This run uses the ASAP7 PDK with modified .lib files. The gates' delay, capacitance and power values were changed, so the results differ from those of the original ASAP7. The other PDK files (.lef, .gds, wire RC) are unchanged.

<file path="src/rtl/instr_fetch_pkg.sv">
`default_nettype none
// +----------------------------------------------------------------------------+
// | Module   : instr_fetch_pkg                                                 |
// | Purpose  : Shared widths, default halt encoding, fetch FSM state type and  |
// |            the {pc, inst} buffer entry layout used by the fetch stage.     |
// | Ports    : none (package)                                                  |
// | Revision : 1.0 - initial release                                           |
// +----------------------------------------------------------------------------+
package instr_fetch_pkg;

   localparam int XLEN    = 64;
   localparam int ILEN    = 32;
   localparam int ENTRY_W = XLEN + ILEN;

   // RISC-V EBREAK; default word that terminates execution.
   localparam logic [ILEN-1:0] EBREAK_INSN = 32'h0010_0073;

   typedef enum logic [1:0] {
      ST_IDLE      = 2'd0,
      ST_RUN       = 2'd1,
      ST_WAIT_HALT = 2'd2,
      ST_HALT      = 2'd3
   } fetch_state_e;

   typedef struct packed {
      logic [XLEN-1:0] pc;
      logic [ILEN-1:0] inst;
   } fetch_entry_t;

endpackage
`default_nettype wire

</file>
<file path="src/rtl/instr_fetch_fifo.sv">
`default_nettype none
// +----------------------------------------------------------------------------+
// | Module   : fetch_fifo                                                      |
// | Purpose  : Two-entry FIFO of {pc, inst} records between fetch and decode.  |
// | Ports    : clk_i/rst_i     clock, asynchronous active-high reset           |
// |            flush_i         discard all entries (wins over push/pop)        |
// |            push_i/push_data_i  enqueue one entry                           |
// |            pop_i           dequeue head entry                              |
// |            head_o          current head entry                              |
// |            full_o/empty_o  occupancy flags                                 |
// | Revision : 1.0 - initial release                                           |
// +----------------------------------------------------------------------------+
module fetch_fifo
   import instr_fetch_pkg::*;
(
   input  logic               clk_i,
   input  logic               rst_i,
   input  logic               flush_i,
   input  logic               push_i,
   input  logic [ENTRY_W-1:0] push_data_i,
   input  logic               pop_i,
   output logic [ENTRY_W-1:0] head_o,
   output logic               full_o,
   output logic               empty_o
);

   logic [1:0][ENTRY_W-1:0] mem_q, mem_d;
   logic                    rd_ptr_q, rd_ptr_d;
   logic                    wr_ptr_q, wr_ptr_d;
   logic [1:0]              count_q, count_d;
   logic                    do_push;
   logic                    do_pop;

   assign full_o  = (count_q == 2'd2);
   assign empty_o = (count_q == 2'd0);
   assign head_o  = mem_q[rd_ptr_q];

   // A push into a full FIFO is only accepted alongside a pop; in that case
   // the write slot equals the head slot, whose old contents leave this cycle.
   assign do_push = push_i && (!full_o || pop_i);
   assign do_pop  = pop_i && !empty_o;

   always_comb begin
      mem_d    = mem_q;
      rd_ptr_d = rd_ptr_q;
      wr_ptr_d = wr_ptr_q;
      count_d  = count_q;
      if (flush_i) begin
         rd_ptr_d = 1'b0;
         wr_ptr_d = 1'b0;
         count_d  = 2'd0;
      end else begin
         if (do_push) begin
            mem_d[wr_ptr_q] = push_data_i;
            wr_ptr_d        = ~wr_ptr_q;
         end
         if (do_pop) begin
            rd_ptr_d = ~rd_ptr_q;
         end
         count_d = count_q + {1'b0, do_push} - {1'b0, do_pop};
      end
   end

   always_ff @(posedge clk_i or posedge rst_i) begin
      if (rst_i) begin
         mem_q    <= '0;
         rd_ptr_q <= 1'b0;
         wr_ptr_q <= 1'b0;
         count_q  <= 2'd0;
      end else begin
         mem_q    <= mem_d;
         rd_ptr_q <= rd_ptr_d;
         wr_ptr_q <= wr_ptr_d;
         count_q  <= count_d;
      end
   end

endmodule
`default_nettype wire

</file>
<file path="src/rtl/instr_fetch.sv">
`default_nettype none
// +----------------------------------------------------------------------------+
// | Module   : instr_fetch                                                     |
// | Purpose  : Instruction fetch stage. Walks the PC through a combinational   |
// |            instruction ROM, buffers up to two {pc, inst} records for       |
// |            decode, honours redirects and stops on the halt instruction.    |
// | Ports    : clk_i, rst_i        clock, asynchronous active-high reset       |
// |            start_i             pulse: begin fetching at RESET_PC           |
// |            rom_addr_o/rom_data_i  ROM address / returned word             |
// |            rom_finish_o, halted_o  high only once halted                   |
// |            inst_o, pc_o, valid_o, ready_i  decode handshake                |
// |            redirect_i, redirect_pc_i  branch/jump redirect                 |
// | Revision : 1.0 - initial release                                           |
// +----------------------------------------------------------------------------+
module instr_fetch
   import instr_fetch_pkg::*;
#(
   parameter logic [XLEN-1:0] RESET_PC  = 64'h0000_0000_0000_0000,
   parameter logic [ILEN-1:0] HALT_INSN = EBREAK_INSN
) (
   input  logic            clk_i,
   input  logic            rst_i,
   input  logic            start_i,
   output logic [XLEN-1:0] rom_addr_o,
   input  logic [ILEN-1:0] rom_data_i,
   output logic            rom_finish_o,
   output logic [ILEN-1:0] inst_o,
   output logic [XLEN-1:0] pc_o,
   output logic            valid_o,
   input  logic            ready_i,
   input  logic            redirect_i,
   input  logic [XLEN-1:0] redirect_pc_i,
   output logic            halted_o
);

   fetch_state_e    state_q, state_d;
   logic [XLEN-1:0] pc_q, pc_d;

   fetch_entry_t    head_entry;
   fetch_entry_t    push_entry;
   logic            fifo_full;
   logic            fifo_empty;
   logic            deq;
   logic            redirect_take;
   logic            fire;

   assign valid_o       = !fifo_empty && (state_q != ST_HALT);
   assign inst_o        = head_entry.inst;
   assign pc_o          = head_entry.pc;
   assign rom_addr_o    = pc_q;
   assign rom_finish_o  = (state_q == ST_HALT);
   assign halted_o      = rom_finish_o;

   assign deq           = valid_o && ready_i;
   assign redirect_take = redirect_i && ((state_q == ST_RUN) || (state_q == ST_WAIT_HALT));
   // A full buffer still accepts a new word when decode drains the head.
   assign fire          = (state_q == ST_RUN) && !redirect_take && (!fifo_full || deq);

   assign push_entry.pc   = pc_q;
   assign push_entry.inst = rom_data_i;

   fetch_fifo u_fifo (
      .clk_i       (clk_i),
      .rst_i       (rst_i),
      .flush_i     (redirect_take),
      .push_i      (fire),
      .push_data_i (push_entry),
      .pop_i       (deq),
      .head_o      (head_entry),
      .full_o      (fifo_full),
      .empty_o     (fifo_empty)
   );

   always_comb begin
      state_d = state_q;
      pc_d    = pc_q;
      unique case (state_q)
         ST_IDLE: begin
            if (start_i) begin
               state_d = ST_RUN;
               pc_d    = RESET_PC;
            end
         end
         ST_RUN: begin
            if (redirect_take) begin
               pc_d = {redirect_pc_i[XLEN-1:2], 2'b00};
            end else if (fire) begin
               pc_d = pc_q + 64'd4;
               if (rom_data_i == HALT_INSN) begin
                  state_d = ST_WAIT_HALT;
               end
            end
         end
         ST_WAIT_HALT: begin
            if (redirect_take) begin
               state_d = ST_RUN;
               pc_d    = {redirect_pc_i[XLEN-1:2], 2'b00};
            end else if (deq && (head_entry.inst == HALT_INSN)) begin
               // Fetch stopped at the halt word, so it is the last entry.
               state_d = ST_HALT;
            end
         end
         ST_HALT: begin
            state_d = ST_HALT;
         end
         default: begin
            state_d = ST_IDLE;
         end
      endcase
   end

   always_ff @(posedge clk_i or posedge rst_i) begin
      if (rst_i) begin
         state_q <= ST_IDLE;
         pc_q    <= RESET_PC;
      end else begin
         state_q <= state_d;
         pc_q    <= pc_d;
      end
   end

endmodule
`default_nettype wire
</file>
<file path="config.mk">
export PLATFORM = asap7
export DESIGN_NAME = instr_fetch
export DESIGN_NICKNAME = d
export VERILOG_FILES = /design/src/rtl/instr_fetch_pkg.sv /design/src/rtl/instr_fetch_fifo.sv /design/src/rtl/instr_fetch.sv
export SDC_FILE = /design/constraint.sdc
export NUM_CORES = 1
export LEC_CHECK = 0
export BUFFER_PORTS_ARGS = -buffer_cell BUFx2_ASAP7_75t_R
export CAP_MARGIN = 20
export CORE_ASPECT_RATIO = 0.75
export CORE_MARGIN = 3
export CORE_UTILIZATION = 53
export CORNER = TC
export CTS_CLUSTER_SIZE = 8
export DETAILED_ROUTE_END_ITERATION = 10
export PLACE_DENSITY = 0.8
export SYNTH_ARGS = -nofsm -noshare
export SYNTH_HDL_FRONTEND = slang
export SYNTH_HIERARCHICAL = 1
export SYNTH_MINIMUM_KEEP_SIZE = 0
export SYNTH_SLANG_ARGS = --single-unit
export TC_NLDM_LIB_FILES = /design/modified/asap7sc7p5t_AO_RVT_TT_nldm_211120.lib /design/modified/asap7sc7p5t_INVBUF_RVT_TT_nldm_220122.lib /design/modified/asap7sc7p5t_OA_RVT_TT_nldm_211120.lib /design/modified/asap7sc7p5t_SIMPLE_RVT_TT_nldm_211120.lib /design/modified/asap7sc7p5t_SEQ_RVT_TT_nldm_220123.lib
export TNS_END_PERCENT = 30
</file>
<file path="constraint.sdc">
# times in ps, capacitances in fF
create_clock -name clk_i -period 660 [get_ports clk_i]
set_input_delay 132 -clock clk_i [delete_from_list [all_inputs] [get_ports clk_i]]
set_output_delay 132 -clock clk_i [all_outputs]
set_load 2 [all_outputs]
</file>
<file path="asap7_excerpts/config.mk">
# Excerpt of asap7/config.mk
# A value set with ?= is a default, which the design's own settings replace.
export DONT_USE_CELLS          = *x1p*_ASAP7* *xp*_ASAP7*
export DONT_USE_CELLS          += SDF* ICG*
export IO_PLACER_H             ?= M4
export IO_PLACER_V             ?= M5
export MIN_ROUTING_LAYER       ?= M2
export MIN_CLK_ROUTING_LAYER   ?= M4
export MAX_ROUTING_LAYER       ?= M7
</file>
<file path="asap7_excerpts/tech.lef">
# Excerpt of asap7/lef/asap7_tech_1x_201209.lef
LAYER M2
  TYPE ROUTING ;
  DIRECTION HORIZONTAL ;
  WIDTH 0.018 ;
  PITCH 0.045 0.036 ;
END M2
LAYER M3
  TYPE ROUTING ;
  DIRECTION VERTICAL ;
  PITCH 0.036 ;
  WIDTH 0.018 ;
END M3
LAYER M4
  TYPE ROUTING ;
  DIRECTION HORIZONTAL ;
  PITCH 0.048 ;
  WIDTH 0.024 ;
END M4
LAYER M5
  TYPE ROUTING ;
  DIRECTION VERTICAL ;
  PITCH 0.048 ;
  WIDTH 0.024 ;
END M5
LAYER M6
  TYPE ROUTING ;
  DIRECTION HORIZONTAL ;
  PITCH 0.064 ;
  WIDTH 0.032 ;
END M6
LAYER M7
  TYPE ROUTING ;
  DIRECTION VERTICAL ;
  PITCH 0.064 ;
  WIDTH 0.032 ;
  TYPE ROUTING ;
  DIRECTION VERTICAL ;
END M7
# Excerpt of asap7/lef/asap7sc7p5t_28_R_1x_220121a.lef
SITE asap7sc7p5t
  CLASS CORE ;
  SIZE 0.054 BY 0.270 ;
END asap7sc7p5t
</file>
<file path="asap7_excerpts/setRC.tcl">
# Excerpt of asap7/setRC.tcl
# kohm/um and fF/um, for estimates until the routed wires are extracted.
set_layer_rc -layer M2 -resistance 4.62311E-02 -capacitance 1.84542E-01
set_layer_rc -layer M3 -resistance 3.63251E-02 -capacitance 1.53955E-01
set_layer_rc -layer M4 -resistance 2.03083E-02 -capacitance 1.89434E-01
set_layer_rc -layer M5 -resistance 1.93005E-02 -capacitance 1.71593E-01
set_layer_rc -layer M6 -resistance 1.18619E-02 -capacitance 1.76146E-01
set_layer_rc -layer M7 -resistance 1.25311E-02 -capacitance 1.47030E-01
set_wire_rc -signal -resistance 3.23151E-02 -capacitance 1.73323E-01
set_wire_rc -clock -resistance 5.13971E-02 -capacitance 1.44549E-01
</file>
<file path="asap7_excerpts/modified/cells.lib">
/* modified .lib (not the original values) */
/* Excerpt of the modified library that the flow read. It holds, for a selection of cell families,
   the type with the most total area after synthesis of the first run. It also covers part of the
   worst setup path after synthesis of the first run. Some of that path's arcs have their delay
   table, with only the index points near the path's slews and loads. Of an arc's conditions, only
   those that set its delay on the path are kept. Further tables are examples, with their first few
   index points only. Units and nominal conditions, the same in each file, are given once. Other
   cells, attributes and tables are omitted. */
/* /design/modified/asap7sc7p5t_AO_RVT_TT_nldm_211120.lib (modified) */
library (asap7sc7p5t_AO_RVT_TT_nldm_211120) {
  delay_model : table_lookup;
  capacitive_load_unit (1,ff);
  leakage_power_unit : "1pW";
  time_unit : "1ps";
  voltage_unit : "1V";
  nom_voltage : 0.7;
  lu_table_template (delay_template_7x7_x1) {
    variable_1 : input_net_transition;
    variable_2 : total_output_net_capacitance;
  }
  power_lut_template (power_template_7x7_x1) {
    variable_1 : input_transition_time;
    variable_2 : total_output_net_capacitance;
  }
  cell (AO21x1_ASAP7_75t_R) {
    area : 0.08748;
    leakage_power () {
      value : 205.053;
    }
    pin (Y) {
      direction : output;
      function : "(A1 * A2) + (B)";
      timing () {
        related_pin : "B";
        timing_sense : positive_unate;
        timing_type : combinational;
        when : "(!A1 * A2)";
        cell_fall (delay_template_7x7_x1) {
          index_1 ("10, 20, 40");
          index_2 ("1.44, 2.88");
          values ( \
            "27.3698, 33.107", \
            "30.137, 35.8837", \
            "34.9619, 40.802" \
          );
        }
      }
      internal_power () {
        related_pin : "B";
        when : "(!A1 * !A2)";
        rise_power (power_template_7x7_x1) {
          index_1 ("5, 10, 20");
          index_2 ("0.72, 1.44, 2.88");
          values ( \
            "0.123308, 0.128254, 0.132303", \
            "0.118233, 0.122899, 0.127097", \
            "0.11326, 0.117193, 0.12249" \
          );
        }
      }
    }
    pin (A1) {
      direction : input;
      capacitance : 0.405898;
    }
    pin (A2) {
      direction : input;
      capacitance : 0.416115;
    }
    pin (B) {
      direction : input;
      capacitance : 0.416638;
    }
  }
}
/* /design/modified/asap7sc7p5t_INVBUF_RVT_TT_nldm_220122.lib (modified) */
library (asap7sc7p5t_INVBUF_RVT_TT_nldm_211120) {
  lu_table_template (delay_template_7x7_x1) {
    variable_1 : input_net_transition;
    variable_2 : total_output_net_capacitance;
  }
  cell (BUFx2_ASAP7_75t_R) {
    area : 0.0729;
    leakage_power () {
      value : 294.68;
    }
    pin (Y) {
      direction : output;
      function : "A";
      timing () {
        related_pin : "A";
        timing_sense : positive_unate;
        timing_type : combinational;
        cell_fall (delay_template_7x7_x1) {
          index_1 ("5, 10, 20");
          index_2 ("1.44, 2.88, 5.76, 11.52");
          values ( \
            "12.5589, 14.632, 18.2107, 24.7919", \
            "13.7049, 15.7928, 19.3719, 25.9534", \
            "16.2073, 18.237, 21.7705, 28.4214" \
          );
        }
      }
    }
    pin (A) {
      direction : input;
      capacitance : 0.427423;
    }
  }
  cell (INVx1_ASAP7_75t_R) {
    area : 0.04374;
    leakage_power () {
      value : 116.13;
    }
    pin (Y) {
      direction : output;
      function : "!A";
      timing () {
        related_pin : "A";
        timing_sense : negative_unate;
        timing_type : combinational;
        cell_rise (delay_template_7x7_x1) {
          index_1 ("20, 40, 80");
          index_2 ("2.88, 5.76, 11.52");
          values ( \
            "19.6831, 30.1855, 51.1889", \
            "26.2596, 37.1646, 58.1371", \
            "36.0289, 50.5172, 72.4965" \
          );
        }
      }
    }
    pin (A) {
      direction : input;
      capacitance : 0.564134;
    }
  }
}
/* /design/modified/asap7sc7p5t_OA_RVT_TT_nldm_211120.lib (modified) */
library (asap7sc7p5t_OA_RVT_TT_nldm_211120) {
  lu_table_template (delay_template_7x7_x1) {
    variable_1 : input_net_transition;
    variable_2 : total_output_net_capacitance;
  }
  power_lut_template (power_template_7x7_x1) {
    variable_1 : input_transition_time;
    variable_2 : total_output_net_capacitance;
  }
  cell (OA21x2_ASAP7_75t_R) {
    area : 0.10206;
    leakage_power () {
      value : 289.85;
    }
    pin (Y) {
      direction : output;
      function : "(A1 * B) + (A2 * B)";
      timing () {
        related_pin : "A2";
        timing_sense : positive_unate;
        timing_type : combinational;
        cell_rise (delay_template_7x7_x1) {
          index_1 ("10, 20");
          index_2 ("1.44, 2.88");
          values ( \
            "19.1042, 22.3004", \
            "21.8209, 25.0463" \
          );
        }
      }
      internal_power () {
        related_pin : "B";
        when : "(!A1 * A2)";
        rise_power (power_template_7x7_x1) {
          index_1 ("5, 10");
          index_2 ("1.44, 2.88, 5.76");
          values ( \
            "0.200809, 0.210513, 0.220359", \
            "0.196528, 0.20594, 0.216037" \
          );
        }
      }
    }
    pin (A1) {
      direction : input;
      capacitance : 0.465935;
    }
    pin (A2) {
      direction : input;
      capacitance : 0.491308;
    }
    pin (B) {
      direction : input;
      capacitance : 0.481029;
    }
  }
}
/* /design/modified/asap7sc7p5t_SIMPLE_RVT_TT_nldm_211120.lib (modified) */
library (asap7sc7p5t_SIMPLE_RVT_TT_nldm_211120) {
  lu_table_template (delay_template_7x7_x1) {
    variable_1 : input_net_transition;
    variable_2 : total_output_net_capacitance;
  }
  cell (AND2x2_ASAP7_75t_R) {
    area : 0.08748;
    leakage_power () {
      value : 350.499;
    }
    pin (Y) {
      direction : output;
      function : "(A * B)";
      timing () {
        related_pin : "A";
        timing_sense : positive_unate;
        timing_type : combinational;
        cell_rise (delay_template_7x7_x1) {
          index_1 ("5, 10");
          index_2 ("1.44, 2.88, 5.76");
          values ( \
            "19.033, 22.5426, 28.6403", \
            "20.2194, 23.7184, 29.8396" \
          );
        }
      }
    }
    pin (A) {
      direction : input;
      capacitance : 0.405994;
    }
    pin (B) {
      direction : input;
      capacitance : 0.44211;
    }
  }
  cell (NAND2x1_ASAP7_75t_R) {
    area : 0.08748;
    leakage_power () {
      value : 174.26;
    }
    pin (Y) {
      direction : output;
      function : "(!A) + (!B)";
      timing () {
        related_pin : "A";
        timing_sense : negative_unate;
        timing_type : combinational;
        cell_rise (delay_template_7x7_x1) {
          index_1 ("5, 10, 20");
          index_2 ("0.72, 1.44, 2.88");
          values ( \
            "12.9714, 16.6766, 23.9035", \
            "15.1156, 18.9425, 26.1453", \
            "19.6884, 23.4431, 30.7351" \
          );
        }
      }
    }
    pin (A) {
      direction : input;
      capacitance : 0.782245;
    }
    pin (B) {
      direction : input;
      capacitance : 0.782361;
    }
  }
  cell (NOR2x1_ASAP7_75t_R) {
    area : 0.08748;
    leakage_power () {
      value : 120.632;
    }
    pin (Y) {
      direction : output;
      function : "(!A * !B)";
    }
    pin (A) {
      direction : input;
      capacitance : 1.08147;
    }
    pin (B) {
      direction : input;
      capacitance : 1.09855;
    }
  }
  cell (NOR2x2_ASAP7_75t_R) {
    area : 0.1458;
    pin (Y) {
      direction : output;
      function : "(!A * !B)";
      timing () {
        related_pin : "B";
        timing_sense : negative_unate;
        timing_type : combinational;
        cell_rise (delay_template_7x7_x1) {
          index_1 ("10, 20");
          index_2 ("1.44, 2.88");
          values ( \
            "11.1768, 14.5469", \
            "14.0439, 18.0913" \
          );
        }
      }
    }
    pin (A) {
      direction : input;
      capacitance : 2.08525;
    }
    pin (B) {
      direction : input;
      capacitance : 2.2149;
    }
  }
  cell (OR3x1_ASAP7_75t_R) {
    area : 0.08748;
    leakage_power () {
      value : 117.556;
    }
    pin (Y) {
      direction : output;
      function : "(A) + (B) + (C)";
      timing () {
        related_pin : "B";
        timing_sense : positive_unate;
        timing_type : combinational;
        cell_fall (delay_template_7x7_x1) {
          index_1 ("10, 20");
          index_2 ("0.72, 1.44");
          values ( \
            "20.8565, 23.474", \
            "22.6053, 25.2238" \
          );
        }
      }
    }
    pin (A) {
      direction : input;
      capacitance : 0.473207;
    }
    pin (B) {
      direction : input;
      capacitance : 0.44245;
    }
    pin (C) {
      direction : input;
      capacitance : 0.442678;
    }
  }
  cell (TIEHIx1_ASAP7_75t_R) {
    area : 0.04374;
    leakage_power () {
      value : 1.66598;
    }
    pin (H) {
      direction : output;
      function : "1";
    }
  }
  cell (XNOR2x2_ASAP7_75t_R) {
    area : 0.16038;
    leakage_power () {
      value : 468.343;
    }
    pin (Y) {
      direction : output;
      function : "(A * B) + (!A * !B)";
      timing () {
        related_pin : "A";
        timing_sense : positive_unate;
        timing_type : combinational;
        when : "B";
        cell_rise (delay_template_7x7_x1) {
          index_1 ("5, 10");
          index_2 ("1.44, 2.88, 5.76");
          values ( \
            "20.1097, 23.5035, 29.3317", \
            "21.17, 24.5633, 30.3927" \
          );
        }
      }
    }
    pin (A) {
      direction : input;
      capacitance : 0.739218;
    }
    pin (B) {
      direction : input;
      capacitance : 0.714664;
    }
  }
}
/* /design/modified/asap7sc7p5t_SEQ_RVT_TT_nldm_220123.lib (modified) */
library (asap7sc7p5t_SEQ_RVT_TT_nldm_220123) {
  lu_table_template (delay_template_7x7) {
    variable_1 : input_net_transition;
    variable_2 : total_output_net_capacitance;
  }
  power_lut_template (passive_power_template_7x1) {
    variable_1 : input_transition_time;
  }
  cell (DFFASRHQNx1_ASAP7_75t_R) {
    area : 0.37908;
    leakage_power () {
      value : 424.176;
    }
    pin (QN) {
      direction : output;
      function : "IQN";
      timing () {
        related_pin : "CLK";
        timing_sense : non_unate;
        timing_type : rising_edge;
        cell_rise (delay_template_7x7) {
          index_1 ("5, 10");
          index_2 ("0.72, 1.44, 2.88");
          values ( \
            "50.2603, 55.3431, 63.7016", \
            "51.9505, 57.0317, 65.3958" \
          );
        }
      }
    }
    pin (CLK) {
      direction : input;
      capacitance : 0.50456;
      internal_power () {
        when : "(!D * !RESETN * !SETN * !QN)";
        rise_power (passive_power_template_7x1) {
          index_1 ("5, 10");
          values ( \
            "0.307066, 0.303724" \
          );
        }
      }
    }
    pin (D) {
      direction : input;
      capacitance : 0.61223;
    }
    pin (RESETN) {
      direction : input;
      capacitance : 0.806371;
    }
    pin (SETN) {
      direction : input;
      capacitance : 1.1766;
    }
    ff (IQN,IQNN) {
      clear : "!SETN";
      clocked_on : "CLK";
      next_state : "!D";
      preset : "!RESETN";
    }
  }
}
</file>
The following results are with the modified .lib, not the original.
# After elaboration in Yosys (flattened, before gate mapping)
# Index checks and enable logic that the tools add are counted.
[totals]
elab_cells = 74
inputBits = 101
output_inout_bits = 163
register_bits = 262
[op_classes]
reduce_logical = 22
eq_ne = 14
add_sub_neg = 3
mux = 22
magnitude_cmp = 3
n_bitwise = 3
[ops]
columns = ["op", "count"]
rows = [
  ["$mux 96", 3],
  ["$mux 64", 4],
  ["$bwmux 192", 1],
  ["$pmux 64 s3", 1],
  ["$demux 96 s1", 1],
  ["$add 64x3->64 const B", 1],
  ["$eq 32x21->1 const B", 2],
  ["$mux 2", 7],
  ["$logic_and 1x1->1", 9],
  ["$ne 2x2->1 const B", 4],
  ["$pmux 2 s4", 1],
  ["$eq 2x2->1 const B", 3],
  ["$ne 3x2->1 const B", 2],
  ["$reduce_and 5->1", 1],
  ["$logic_not 2->1", 2],
  ["$lt 1x2->1 const B", 2],
  ["$mux 1", 4],
  ["$ne 2x1->1 const B", 2],
  ["$reduce_and 4->1", 1],
  ["$reduce_bool 2->1", 2],
  ["$logic_not 1->1", 3],
  ["$not 1->1", 3],
  ["$reduce_bool 3->1", 1],
  ["$add 2x1->2", 1],
  ["5 further kinds", 6],
]

# Logic depth before layout (Yosys ltp)
# Gate-level depths: netlist of the first run.
[logic_depth]
word_depth = 10
depth_mapped = 13
ltp_nobuf = 9

# Hierarchy
# Netlist of the first run, hierarchy kept.
[by_module_without_submodules]
columns = ["mod", "cells_per_inst", "n_inst", "area_each_um2", "seq_area_each_um2"]
rows = [
  ["fetch_fifo", 1077, 1, 146.631, 74.300],
  ["instr_fetch", 638, 1, 76.720, 24.261],
]

# Worst setup path before layout of the first run
# Ideal clock, no wire load.
[synth_path]
path_kind = "input-to-reg"
from = "in redirect_i"
to = "reg u_fifo/mem_q[100] (netlist bit)"
arrival_ps = 372.0
setup_ps = 18.2
path_slack_ps = 269.7
cell_stages = 12
required_ps = 641.8
n_path_buf = 5
cell_sequence = "BUFx2 OR3x1 BUFx2 AO21x1 INVx1 INVx1 OR3x1 BUFx2 NOR2x2 BUFx3 BUFx3 OA21x2"
[synth_via]
elab_chain_cells = 6
word_cells_on_any_way = 7
classes_between = "1 x bitwise; 6 x reduce/logical"
[synth_rtl]
columns = ["element", "line", "text"]
rows = [
  ["start: declaration", "instr_fetch.sv:31", "input logic redirect_i,"],
  ["$logic_and 1x1->1", "instr_fetch.sv:55", "assign redirect_take = redirect_i && ((state_q == ST_RUN) || (state_q == ST_WAIT_HALT));"],
  ["$logic_not 1->1", "instr_fetch.sv:57", "assign fire = (state_q == ST_RUN) && !redirect_take && (!fifo_full || deq);"],
  ["$logic_and 1x1->1 (2 in series)", "instr_fetch.sv:57", ""],
  ["net fire", "instr_fetch.sv:45", "logic fire;"],
  ["$logic_and 1x1->1", "instr_fetch_fifo.sv:40", "assign do_push = push_i && (!full_o || pop_i);"],
  ["$reduce_and 2->1 (no source line)", "--", ""],
  ["end signal: assignment", "instr_fetch_fifo.sv:71", "mem_q <= mem_d;"],
  ["end: declaration", "instr_fetch_fifo.sv:27", "logic [1:0][ENTRY_W-1:0] mem_q, mem_d;"],
]
# The timed path passes the listed nets, and every way through them passes these cells.
# A chain may end at the register's enable or synchronous reset.

# Final worst setup path of the first run
[layout_path]
from = "reg state_q[0]"
to = "reg u_fifo/mem_q[138] (netlist bit)"
[layout_via]
elab_chain_cells = 8
word_cells_on_any_way = 14
classes_between = "3 x eq/ne; 1 x bitwise; 10 x reduce/logical"
[layout_rtl]
columns = ["element", "line", "text"]
rows = [
  ["start: declaration", "instr_fetch.sv:36", "fetch_state_e state_q, state_d;"],
  ["start signal: assignment", "instr_fetch.sv:117", "state_q <= state_d;"],
  ["$eq 2x1->1 or $eq 2x2->1 (tied branches)", "instr_fetch.sv:55, instr_fetch.sv:57", ""],
  ["$logic_or 1x1->1", "instr_fetch.sv:55", ""],
  ["$logic_and 1x1->1", "instr_fetch.sv:55", ""],
  ["$logic_not 1->1", "instr_fetch.sv:57", ""],
  ["$logic_and 1x1->1 (2 in series)", "instr_fetch.sv:57", ""],
  ["$logic_and 1x1->1", "instr_fetch_fifo.sv:40", ""],
  ["$reduce_and 2->1 (no source line) (*)", "--", ""],
]
# Every way passes the cells marked *; elsewhere a longest branch is shown, timed or not.

# Cells and area after synthesis of the first run, for the excerpt's cell types
[synth_cell_usage]
columns = ["cell_type", "count", "total_area_um2"]
rows = [
  ["DFFASRHQNx1", 260, 98.561],
  ["OA21x2", 345, 35.211],
  ["AO21x1", 158, 13.822],
  ["INVx1", 289, 12.641],
  ["OR3x1", 130, 11.372],
  ["BUFx2", 144, 10.498],
  ["NAND2x1", 105, 9.185],
  ["NOR2x1", 24, 2.100],
  ["AND2x2", 13, 1.137],
  ["XNOR2x2", 3, 0.481],
  ["NOR2x2", 2, 0.292],
  ["TIEHIx1", 2, 0.087],
  ["other types (29)", 240, 27.964],
  ["all cells", 1715, 223.351],
]

# Worst setup path after synthesis of the first run, arc by arc
# Ideal clock, no wire load.
[synth_path_start]
path_kind = "input-to-reg"
input_arrival_ps = 132.0
[synth_arcs]
columns = ["cell_type", "pins", "edge_in_out", "input_transition_ps", "load_fF", "arc_delay_ps", "out_arrival_ps"]
rows = [
  ["BUFx2", "A -> Y", "fall -> fall", 0.0, 6.54, 17.9, 149.9],
  ["OR3x1", "C -> Y", "fall -> fall", 17.8, 0.88, 23.0, 172.9],
  ["BUFx2", "A -> Y", "fall -> fall", 9.5, 8.56, 22.5, 195.4],
  ["AO21x1", "B -> Y", "fall -> fall", 22.3, 2.47, 34.8, 230.2],
  ["INVx1", "A -> Y", "fall -> rise", 23.0, 2.99, 21.1, 251.3],
  ["INVx1", "A -> Y", "rise -> fall", 28.6, 1.75, 15.3, 266.6],
  ["OR3x1", "B -> Y", "fall -> fall", 17.1, 0.43, 21.0, 287.7],
  ["BUFx2", "A -> Y", "fall -> fall", 7.5, 4.85, 17.7, 305.3],
  ["NOR2x2", "B -> Y", "fall -> rise", 14.1, 2.64, 15.4, 320.7],
  ["BUFx3", "A -> Y", "rise -> rise", 19.7, 4.96, 17.5, 338.1],
  ["BUFx3", "A -> Y", "rise -> rise", 12.8, 4.90, 15.9, 354.0],
  ["OA21x2", "A2 -> Y", "rise -> rise", 12.7, 0.61, 18.0, 372.0],
]
[synth_path_end]
arrival_ps = 372.0
required_ps = 641.8
path_slack_ps = 269.7

The following results are with the modified .lib, not the original.
==> impl_metrics.json, run 1 <==
{
  "slowest_delay_ps": 86,
  "die_h_um": 23.8,
  "min_period_over_period": 0.783,
  "m4_length_um": 1160,
  "crit_fanout": 44,
  "m3_usage": 0.188,
  "path_buf_inv": 4,
  "core_area_um2": 409,
  "maxCapViolations": 0,
  "startpoint_type": "register",
  "fin_crit_ps": 517,
  "initial_core_util": 0.546,
  "grt_max_degree": 108,
  "fp.dieW_um": 29.7,
  "clock_path_buffers": 3,
  "cts.repair.resized": 0,
  "cts_tree": "built",
  "synthFlopType": "DFFASRHQNx1",
  "clk_latency_ps": 57,
  "synth_area_um2": 223,
  "m4_usage": 0.0584,
  "vias_per_cell": 7.99,
  "syn_inst": 1715,
  "place.gp.congestion": 0.601,
  "tns_ps": 0,
  "nets": 2233,
  "reg2reg_depth": 10,
  "avgSynthCellArea_um2": 0.130,
  "grt.busiest_layer": "M2",
  "synthDistinctLibCells": 41,
  "drtPass1Iterations": 4,
  "wl_um": 6470,
  "hold_slack_ps": 65.0,
  "max_slew_margin": 0.268,
  "rows": 64,
  "grt_pass1_wl_um": 9380,
  "endpoint_kind": "register",
  "m2_length_um": 2060,
  "path_clk_slew_ps": 7,
  "post-dp-hpwl_um": 4450,
  "htreeDepth": 2,
  "rsz0062_at_grt": "false",
  "ys_ff_latch": 260,
  "setup.worst_path.start": "state_q[0]$_DFFE_PP0P_",
  "syn2layout_area_growth_pct": 16.0,
  "yosys_warnings": 33,
  "power_density_nw_per_um2": 7730,
  "max_slew.worst_pin.slew_ps": 234,
  "slowest_stage": "DFFASRHQNx1",
  "post_cts.repair.setup_buffers": 0,
  "grt.m2_usage": 0.232,
  "wl_m3_um": 2840,
  "cp_top_family": "simple AND/OR/NAND/NOR gates",
  "ioPinCount": 264,
  "grt_usage": 0.105,
  "die-area_um2": 706,
  "port_buffers": 259,
  "clockRootBuffer": "BUFx8",
  "vias": 18100,
  "seq_area_frac_synth": 0.441,
  "antenna_cells": 0,
  "drcViolationCount": 0,
  "grt-ovfl-total": 0,
  "antenna_left": 0,
  "drv_slew": 0,
  "hold_viol": 0,
  "first_iter_violations": 483,
  "crit_cells": 10,
  "layout_commonest_cell": "OA21x2",
  "grt_pass1_vias": 15500,
  "worst_clock_skew_ps": 5.74,
  "worstPathRequired_ps": 694,
  "setup_viol": 0,
  "leakage_nw": 311,
  "critPathCapture": "u_fifo/mem_q[138]$_DFFE_PP0P_",
  "final_cell_mix": "OA21x2 (345), INVx1 (287), DFFASRHQNx1 (260), TIEHIx1 (260), BUFx2 (259)",
  "r2r_end": "u_fifo/mem_q[138]$_DFFE_PP0P_",
  "cts_hold_buffers": 0,
  "max_freq_mhz": 1930,
  "rr_startpoint": "state_q[0]$_DFFE_PP0P_",
  "ys_async_sr_fraction": 1.00,
  "crit_chain": "INVx1 -> AND2x2 -> OR2x2 -> NAND2x2 -> INVx1 -> BUFx3 -> OR3x1 -> NOR2x2 -> BUFx3 -> OA21x2",
  "hold_path_class": "register to register",
  "max-vdd-ir-drop_uv": 2360,
  "clock_sinks": 260,
  "outcome": "finished, final reports clean",
  "wire_per_inst_um": 2.86,
  "cp_data_arrival_time_ps": 551,
  "drive_gt1_frac": 0.340,
  "reg2reg_slack_ps": 143,
  "path_class": "register to register",
  "cts_buffers": 38
}
[stage by stage]
| stage | power [W] | util | worst slack [ps] | instance area (um^2) | instances |
|---|---|---|---|---|---|
| finish | 0.00200 | 0.634 | 143 | 259 | 2261 |
| global route | 0.00206 | 0.634 | 136 | 259 | 2261 |
| CTS | 0.00200 | 0.634 | 166 | 259 | 2261 |
| detailed placement | 0.00140 | 0.604 | 158 | 247 | 2220 |
| global placement | 0.00139 | 0.604 | 159 | 247 | 2220 |
| floorplan | 0.00126 | - | 264 | 235 | 1978 |
[sequential cells by signal, indices dropped and copies added (netlist names)]
name and count:
rom_addr_o 62, u_fifo/wr_ptr_q 1, state_q 2, u_fifo/count_q 2, u_fifo/rd_ptr_q 1, u_fifo/mem_q 192
[final cells by class]
type	instances	area, um^2
Fill cell	2137	150
Multi-Input combinational cell	997	99.3
Sequential cell	260	98.6
Timing Repair Buffer	279	20.7
Inverter	290	12.8
Clock buffer	39	11.8
Tie cell	266	11.6
Tap cell	128	3.73
Clock inverter	2	0.437
[how the worst min path moves through the flow]
stage	start	endpoint	slack (ps)	cells after the start
global route	u_fifo/mem_q[155]$_DFFE_PP0P_	u_fifo/mem_q[155]$_DFFE_PP0P_	67	2
finish	rom_addr_o[55]$_DFFE_PP0P_	rom_addr_o[55]$_DFFE_PP0P_	65	1
detailed placement	u_fifo/wr_ptr_q$_DFFE_PP0P_	u_fifo/wr_ptr_q$_DFFE_PP0P_	65	2
CTS	u_fifo/wr_ptr_q$_DFFE_PP0P_	u_fifo/wr_ptr_q$_DFFE_PP0P_	65	2
floorplan	rom_addr_o[56]$_DFFE_PP0P_	rom_addr_o[56]$_DFFE_PP0P_	58	1
global placement	rom_addr_o[55]$_DFFE_PP0P_	rom_addr_o[55]$_DFFE_PP0P_	64	1
[kinds of logic (layout without fill, tap and decap cells)]
| group | Yosys count | after routing | share of synthesized area |
|---|---|---|---|
| and+or+nand+nor | 362 | 362 | 0.149 |
| other | 3 | 266 | 0.000588 |
| xor gates and xnor gates | 7 | 7 | 0.00516 |
| AOI/OAI and AO/OA | 628 | 628 | 0.291 |
| DFF | 260 | 260 | 0.441 |
| buffers and inverters | 455 | 610 | 0.114 |
[power breakdown]
| group | switching [W] | internal, W |
|---|---|---|
| combinational | 0.000277 | 0.000361 |
| sequential | 0.0000609 | 0.000697 |
| clock | 0.000201 | 0.000405 |
[layer usage]
layer / share of wire / vias to the layer above
M7: 0 / -
M6: 0.00046 / 0
M5: 0.063 / 4
M4: 0.18 / 278
M3: 0.44 / 1759
M2: 0.32 / 9742
M1: - / 6286
[cell usage after synthesis, types with 14 or more instances]
cell type / count / share of area
OA21x2: 345 / 0.16
INVx1: 289 / 0.057
DFFASRHQNx1: 260 / 0.44
AO21x1: 158 / 0.062
BUFx2: 144 / 0.047
OR3x1: 130 / 0.051
NAND2x1: 105 / 0.041
AO32x1: 32 / 0.017
OR4x1: 29 / 0.013
NOR2x1: 24 / 0.0094
AOI21x1: 23 / 0.012
AO22x1: 21 / 0.012
OR2x2: 19 / 0.0074
OR5x1: 19 / 0.0099
AO221x1: 15 / 0.0098
OAI21x1: 15 / 0.0078
BUFx3: 14 / 0.0055
No activity file was read; power rests on OpenSTA's default activity.
==> run 2: changes to the inputs <==
CORE_UTILIZATION = 58   (was 53)
PLACE_DENSITY = 0.83   (was 0.8)
clock period = 510 ps   (was 660 ps; I/O delays follow)
The following results are with the modified .lib, not the original.
==> run 2 against run 1 <==
Compared with the run above:
- clock skew grew 0.76 ps
- design area grew 0.18%
- cell count is the same
- sequential share of layout area shrank 0.068 points
- fmax grew 5.2%
- critical path depth grew 2
- die area shrank 6.7%
- clock power grew 30%
- setup slack lost 120 ps
- non-clock buffer count grew 4
- total power grew 29%
- routed wire length shrank 1.9%
==> impl_metrics.json, run 2 (synthesized netlist as in run 1, its figures left out) <==
{
  "slowest_stage": "DFFASRHQNx1",
  "wire_per_inst_um": 2.81,
  "clock_path_buffers": 3,
  "internal-power_w": 0.00189,
  "rows": 62,
  "leakage_nw": 314,
  "htreeDepth": 2,
  "clockRootBuffer": "BUFx8",
  "post-dp-hpwl_um": 4390,
  "initial_core_util": 0.590,
  "cts_buffers": 38,
  "vias_per_cell": 8.00,
  "grt_pass1_wl_um": 9340,
  "first_iter_violations": 549,
  "core_area_um2": 379,
  "max-vdd-ir-drop_uv": 4220,
  "grt_usage": 0.111,
  "worstPathRequired_ps": 546,
  "grt-ovfl-total": 0,
  "path_class": "register to register",
  "regMostFlops": "u_fifo/mem_q",
  "pwr-share-comb": 0.318,
  "p_sw_frac": 0.269,
  "largest_reg_flops": 192,
  "p_seq_frac": 0.379,
  "nets": 2237,
  "die_h_um": 23.0,
  "layout_commonest_cell": "OA21x2",
  "hold_path_class": "input pin to asynchronous set/reset pin",
  "antenna_cells": 0,
  "outcome": "finished, final reports clean",
  "die-area_um2": 659,
  "power_density_nw_per_um2": 9990,
  "clock_sinks": 260,
  "syn2layout_area_growth_pct": 16.2,
  "clockPowerShare": 0.303,
  "post_cts.repair.setup_buffers": 0,
  "antenna_left": 0,
  "min_period_over_period": 0.964,
  "tns_ps": 0,
  "report.power.total_w": 0.00259,
  "rsz0062_at_grt": "false",
  "max_freq_mhz": 2030,
  "p_sw_w": 0.000697,
  "maxCapViolations": 0,
  "max_slew_margin": 0.235,
  "endpoint_kind": "register",
  "cts_tree": "built",
  "wl_um": 6350,
  "startpoint_type": "register",
  "max_slew.worst_pin.slew_ps": 245,
  "port_buffers": 259,
  "cp_data_arrival_time_ps": 527,
  "slowest_delay_ps": 84,
  "worst_clock_skew_ps": 6.50,
  "grt_max_degree": 118,
  "drv_slew": 0,
  "ioPinCount": 264,
  "path_clk_slew_ps": 7,
  "vias": 18100,
  "fp.dieW_um": 28.7,
  "n_fill_cell": 1972,
  "cts_hold_buffers": 0,
  "drtPass1Iterations": 6,
  "final_cell_mix": "OA21x2 (345), INVx1 (287), DFFASRHQNx1 (260), TIEHIx1 (260), BUFx2 (259)",
  "crit_fanout": 96,
  "drive_gt1_frac": 0.341,
  "setup_viol": 0,
  "grt_pass1_vias": 15800,
  "place.gp.congestion": 0.609,
  "fin_crit_ps": 492,
  "hold_viol": 0,
  "cts.repair.resized": 0,
  "clk_latency_ps": 57,
  "crit_chain": "INVx1 -> AND2x2 -> BUFx3 -> OR2x2 -> NAND2x2 -> INVx1 -> BUFx3 -> INVx1 -> AND2x2 -> BUFx3 -> AO21x1 -> OA21x2",
  "drcViolationCount": 0
}
## run 2: cell types whose count changed in the layout (fill, tap and decap cells not counted), sizes merged
cell	change
BUF	+4
## run 2: layer usage
layer	GRT usage	vias to the layer above	wire length [um]
M4	0.0546	292	1140
M3	0.204	1856	2850
M6	0	0	3
M5	0.0436	8	413
M7	0	-	0
M2	0.243	9646	1940
M1	-	6292	-
## run 2: power groups by stage
| stage | sequential (W) | combinational, W | clock (W) |
|---|---|---|---|
| floorplan | 0.000976 | 0.000658 | 0 |
| finish | 0.000981 | 0.000825 | 0.000785 |
| global route | 0.000989 | 0.000865 | 0.000807 |
| detailed placement | 0.000986 | 0.000822 | 0 |
| CTS | 0.000980 | 0.000827 | 0.000784 |
| global placement | 0.000983 | 0.000813 | 0 |
## run 2: cell type report
cell class	count	area [um^2]	area share
tap	124	3.62	0.0139
inverter	290	12.8	0.0492
timing repair buffer	283	21.3	0.0822
clock buffer	39	11.8	0.0454
clock inverter	2	0.437	0.00169
sequential	260	98.6	0.380
multi-input combinational	997	99.3	0.383
tie	266	11.6	0.0448
## run 2: worst paths after layout
path	start	endpoint	slack [ps]	depth (start not counted)
max	state_q[1]$_DFFE_PP0P_	u_fifo/mem_q[46]$_DFFE_PP0P_	18	12
min	rst_i	u_fifo/mem_q[45]$_DFFE_PP0P_	44	2
max reg2reg	state_q[1]$_DFFE_PP0P_	u_fifo/mem_q[46]$_DFFE_PP0P_	18	12
min reg2reg	rom_addr_o[55]$_DFFE_PP0P_	rom_addr_o[55]$_DFFE_PP0P_	64	1
max in group asynchronous	rst_i	u_fifo/mem_q[123]$_DFFE_PP0P_	360	3
min in group clk_i	rom_addr_o[55]$_DFFE_PP0P_	rom_addr_o[55]$_DFFE_PP0P_	64	1
## run 2: metrics by stage
step	utilization	setup slack (ps)	std cells	hold slack, ps	cell area (um^2)
floorplan	-	144	1978	58.2	235
global placement	0.653	51.5	2220	62.8	247
detailed placement	0.653	47.3	2220	63.2	247
CTS	0.685	39.9	2261	41.5	259
global route	0.685	2.27	2261	42.5	259
finish	0.685	18.4	2261	44.4	259
## run 2: worst max-delay path: cells and delay by family (launching register included)
family	cells	cell delay (ps)
AOI/OAI and AO/OA	2	61
DFF	1	84
buffers and inverters	6	164
and+or+nand+nor	4	113
